**config.mk**
```make
export PLATFORM = asap7
export DESIGN_NAME = dot_mac_pipe
export DESIGN_NICKNAME = d
export VERILOG_FILES = /design/src/rtl/dot_mac_pipe.sv
export SDC_FILE = /design/constraint.sdc
export NUM_CORES = 2
export LEC_CHECK = 0
export BUFFER_PORTS_ARGS = -buffer_cell BUFx4_ASAP7_75t_R
export CAP_MARGIN = 40
export CORE_MARGIN = 1
export CORE_UTILIZATION = 30
export CORNER = TC
export CTS_BUF_LIST = BUFx8_ASAP7_75t_R
export CTS_CLUSTER_DIAMETER = 50
export DETAILED_ROUTE_END_ITERATION = 6
export PLACE_DENSITY = 0.5
export SKIP_CTS_REPAIR_TIMING = 1
export SYNTH_ARGS = -nofsm -noshare
export SYNTH_HDL_FRONTEND = slang
export SYNTH_SLANG_ARGS = --single-unit
```
**constraint.sdc**
```tcl
# times in ps, capacitances in fF
create_clock -name clk -period 1140 [get_ports clk]
set_input_delay 114 -clock clk [delete_from_list [all_inputs] [get_ports clk]]
set_output_delay 114 -clock clk [all_outputs]
set_load 1 [all_outputs]
```
**src/rtl/dot_mac_pipe.sv**
```systemverilog
// Pipelined N-tap signed dot-product MAC: product leaves, registered adder tree, accumulator stage.
// Optional macro DOT_MAC_SAT_EN: saturate the scaled output and add sat_flag_out.
module dot_mac_pipe #(
    parameter int unsigned A_WIDTH           = 16,
    parameter int unsigned B_WIDTH           = 16,
    parameter int unsigned N_TAPS            = 9,
    parameter int unsigned ACCUMULATOR_WIDTH = 32,
    parameter int unsigned OUTPUT_WIDTH      = 16,
    parameter int unsigned OUTPUT_SCALE      = 0
) (
    input  logic                                clk,
    input  logic                                arst_n_in,
    input  logic                                input_valid,
    input  logic                                stall_in,
    input  logic                                accumulate_internal,
    input  logic                                psum_en,
    input  logic signed [ACCUMULATOR_WIDTH-1:0] partial_sum_in,
    input  logic        [N_TAPS*A_WIDTH-1:0]    a_in,
    input  logic        [N_TAPS*B_WIDTH-1:0]    b_in,
    output logic        [OUTPUT_WIDTH-1:0]      out,
    output logic                                out_valid
`ifdef DOT_MAC_SAT_EN
    ,
    output logic                                sat_flag_out
`endif
);

    localparam int unsigned NumLeaves = N_TAPS + 1;
    localparam int unsigned TreeDepth = $clog2(NumLeaves);
    localparam int unsigned NumPad    = 1 << TreeDepth;
    localparam int unsigned NumNodes  = 2 * NumPad - 1;
    localparam int unsigned LeafBase  = NumPad - 1;
    localparam int unsigned ProdWidth = A_WIDTH + B_WIDTH;

    typedef logic signed [ACCUMULATOR_WIDTH-1:0] acc_t;

    logic signed [ProdWidth-1:0] a_ext [N_TAPS];
    logic signed [ProdWidth-1:0] b_ext [N_TAPS];
    logic signed [ProdWidth-1:0] prod  [N_TAPS];

    // Heap-ordered tree: node i has children 2i+1 and 2i+2, root at 0, leaves from LeafBase.
    // Every node is registered, so each tree level is one pipeline stage.
    acc_t tree_d [NumNodes];
    acc_t tree_q [NumNodes];

    logic [TreeDepth:0]    valid_q;
    logic [TreeDepth:0]    flag_q;
    acc_t                  acc_d;
    acc_t                  acc_q;
    logic [OUTPUT_WIDTH-1:0] out_d;
    logic [OUTPUT_WIDTH-1:0] out_q;
    logic                  out_valid_q;

`ifdef DOT_MAC_SAT_EN
    localparam acc_t SatMax = acc_t'((64'sd1 <<< (OUTPUT_WIDTH - 1)) - 64'sd1);
    localparam acc_t SatMin = ~SatMax;

    acc_t shifted;
    logic clipped;
    logic sat_q;
`endif

    always_comb begin
        for (int k = 0; k < int'(N_TAPS); k++) begin
            a_ext[k] = ProdWidth'($signed(a_in[k*A_WIDTH +: A_WIDTH]));
            b_ext[k] = ProdWidth'($signed(b_in[k*B_WIDTH +: B_WIDTH]));
            prod[k]  = a_ext[k] * b_ext[k];
        end
    end

    always_comb begin
        for (int i = 0; i < int'(NumNodes); i++) begin
            tree_d[i] = '0;
        end
        for (int i = 0; i < int'(LeafBase); i++) begin
            tree_d[i] = tree_q[2*i+1] + tree_q[2*i+2];
        end
        for (int k = 0; k < int'(N_TAPS); k++) begin
            tree_d[LeafBase+k] = acc_t'(prod[k]);
        end
        tree_d[LeafBase+N_TAPS] = psum_en ? partial_sum_in : '0;
    end

    always_comb begin
        acc_d = (flag_q[TreeDepth] ? acc_q : '0) + tree_q[0];
`ifdef DOT_MAC_SAT_EN
        shifted = acc_d >>> OUTPUT_SCALE;
        clipped = 1'b0;
        out_d   = shifted[OUTPUT_WIDTH-1:0];
        if (shifted > SatMax) begin
            out_d   = SatMax[OUTPUT_WIDTH-1:0];
            clipped = 1'b1;
        end else if (shifted < SatMin) begin
            out_d   = SatMin[OUTPUT_WIDTH-1:0];
            clipped = 1'b1;
        end
`else
        out_d = OUTPUT_WIDTH'(acc_d >>> OUTPUT_SCALE);
`endif
    end

    always_ff @(posedge clk) begin
        if (!arst_n_in) begin
            for (int i = 0; i < int'(NumNodes); i++) begin
                tree_q[i] <= '0;
            end
            valid_q     <= '0;
            flag_q      <= '0;
            acc_q       <= '0;
            out_q       <= '0;
            out_valid_q <= 1'b0;
`ifdef DOT_MAC_SAT_EN
            sat_q       <= 1'b0;
`endif
        end else if (!stall_in) begin
            tree_q      <= tree_d;
            valid_q     <= {valid_q[TreeDepth-1:0], input_valid};
            flag_q      <= {flag_q[TreeDepth-1:0], accumulate_internal};
            out_valid_q <= valid_q[TreeDepth];
`ifdef DOT_MAC_SAT_EN
            sat_q       <= 1'b0;
`endif
            // Bubbles leave acc and out untouched; only valid tokens update them.
            if (valid_q[TreeDepth]) begin
                acc_q <= acc_d;
                out_q <= out_d;
`ifdef DOT_MAC_SAT_EN
                sat_q <= clipped;
`endif
            end
        end
    end

    assign out       = out_q;
    assign out_valid = out_valid_q;
`ifdef DOT_MAC_SAT_EN
    assign sat_flag_out = sat_q;
`endif

endmodule
```
==> run summary <==
run status -> completed
Wirelength per Cell -> 2.34 um
CTS Sinks -> 363
worst path required time -> 1205 ps
fin crit share -> 90.7%
Switching Share -> 41.4%
DRC viols -> 0
post-synth cell types -> 41
Die Height -> 53.7 um
CTS Root Cell -> BUFx8
unrepaired setup endpoints after global routing -> no
crit path cell chain -> BUFx4, AND2x2, FAx1, INVx1, FAx1, INVx1, AND3x1, FAx1, XOR2x2, FAx1, OR4x1, AO22x1, OA211x2, AO21x1, OA211x2, AO21x1, MAJx2, MAJx2, XNOR2x2, AOI21x1
Hold Vio Cnt, Final -> 0
worst hold path type -> in2reg
most common cell in the netlist -> INVx1
fin cells -> 7446
instance count on the critical path -> 20
Worst path top cell family by delay -> adder cells
Pwr Density -> 6060 nW/um2
gr ovfl total -> 0
CTS tree -> done
GRT Total Usage -> 7.23%
critical path arrival -> 1099 ps
Critical Path Start Type -> primary input
Peak Freq -> 967 MHz
logic gate share of total power -> 81.8%
Worst Path Buf+Inv -> 3
Sum Neg Setup Slack -> 0 ps
biggest area consumer among synthesized cells -> FAx1
first-pass GRT wire length -> 27.2 mm
final net count -> 7933
Max-slew headroom -> 15.4%
synthesis warning total -> 1
Die Wd -> 53.7 um
Post-DP HPWL -> 14.0 mm
hold path start -> arst_n_in
RR Startpoint -> flag_q[4]
number of inserted diodes -> 0
H-Tree Level Count -> 2
total number of vias -> 51800
number of global-route vias before repair -> 50700
R2R depth -> 28
internal power -> 2.99 mW
clock buffer depth -> 3
Total Wirelength -> 17.4 mm
Flop pwr share -> 11.4%
mean post-synth cell area -> 0.118 um2
Detail Route Antenna Nets -> 0
share of the synthesized area in the top cell type -> 19.6%
clk slew on worst S/H paths -> 15 ps
Core Area -> 2670 um2
Clock Power Share -> 6.7%
Max Cap Viol -> 0
area of the mapped netlist -> 803 um2
total power -> 5.10 mW
die footprint -> 2890 um2
detailed-route vias per instance -> 6.96
Synthesized Nets -> 7897
initial drt markers -> 1035
clock latency on the worst-skew pair -> 90 ps
async set-or-reset flop fraction in the synthesized netlist -> 0%
WS Path Type -> in2reg
Setup violations, final -> 0
hold depth -> 2
final worst path period need -> 1034 ps
Synth Instances -> 6800
Worst Skew -> 7.90 ps
sequential area share after synthesis -> 13.2%
site row count -> 191
Layout area overhead -> 4.93%
TritonCTS Buffers -> 48
worst slew pin tran -> 271 ps
Fill cells -> 12800
dpl ws -> 26.3 ps
placed insts -> 7359
1st-pass router iterations -> 5
Port-buffer cells -> 326
pins over their slew limit -> 0
largest net degree at the start of global routing -> 178
#FFs+latches synth -> 363
Final GP Congestion -> 0.567
Crit path top cell by count -> FAx1
Switch Pwr -> 2.11 mW
worst setup path start -> a_in[16]
Synth Flop Type -> DFFHQNx1
largest fanout on the critical path -> 26
Worst Setup End Kind -> register
Initial Util -> 30.1%
Critical Path Max Stage Delay -> 186 ps
I/O pin cnt -> 343
share of cells above drive strength 1 -> 46.6%
leak pwr -> 646 nW
VDD IR max -> 3.53 mV
Area contributors post-synth -> FAx1 20%, XNOR2x2 14%, DFFHQNx1 13%
CP max stage cell -> FAx1
Post-synth top cells -> 1180 x INVx1, 1114 x AND2x2, 771 x FAx1
Worst Setup Slack, final -> 106 ps
==> power by group through the flow <==
stage / combinational (mW) / sequential (mW) / clock, mW
3_5_place_dp: 4.21 / 0.597 / 0
5_1_grt: 4.40 / 0.590 / 0.365
2_1_floorplan: 3.78 / 0.581 / 0
6_report: 4.18 / 0.584 / 0.343
3_3_place_gp: 4.19 / 0.597 / 0
4_1_cts: 4.22 / 0.585 / 0.350
==> through the flow <==
stage,util (%),area (um2),hold WS (ps)
6_report,31.6,842,47.1
2_1_floorplan,-,803,64.5
5_1_grt,31.6,842,36.8
3_3_place_gp,31.1,828,67.7
4_1_cts,31.6,841,38.3
3_5_place_dp,31.1,829,67.8
==> layout make-up <==
cell class,instances,area (um2),area share (%)
Multi-Input combinational cell,4899,619,73.5
Sequential cell,363,106,12.6
Inverter,1181,51.7,6.14
Timing Repair Buffer,343,36.3,4.31
Tap cell,575,16.8,1.99
Clock buffer,66,11.5,1.37
Clock inverter,19,1.04,0.123
==> cell families (layout without fill, tap and decap cells) <==
group	after synthesis	count (layout)	share of synthesized area, %
and+or+nand+nor	2251	2251	24.7
xor gates and xnor gates	951	951	19.0
buffers and inverters	1538	1609	9.70
adders and majority gates	1006	1006	23.4
AOI/OAI and AO/OA	691	691	9.92
DFF	363	363	13.2
==> layout by cell type (no fill, tap or decap), types with 30 or more instances in the layout <==
cell      instances
MAJx2           235
OR3x1            79
XNOR2x2         688
AOI21x1          97
BUFx4           324
AND2x2         1114
NOR2x1          234
AO22x1           30
DFFHQNx1        363
OR2x2            67
XOR2x2          260
INVx1          1188
OAI21x1          32
BUFx8            66
FAx1            771
AND4x1           34
AND3x1          162
OA211x2         282
OA21x2          103
NAND2x1         525
AO21x1           83
==> state kept, by name, summed over array words and instances (netlist names) <==
signal / flops
acc_q: 16
flag_q: 5
tree_q: 336
valid_q: 5
out_valid: 1
==> metal layers <==
layer / global-route usage (%) / wire, um
M7: 0 / 0
M6: 0 / 0
M5: 1.03 / 362
M4: 1.40 / 975
M3: 14.9 / 8640
M2: 17.7 / 7420
==> path summary, 6_finish.rpt <==
kind | end | slack, ps
min | tree_q[207] | 47
max | tree_q[460] | 106
max reg2reg | acc_q[15] | 336
min reg2reg | tree_q[460] | 68
Note: power is estimated with default switching activity, not from simulation.
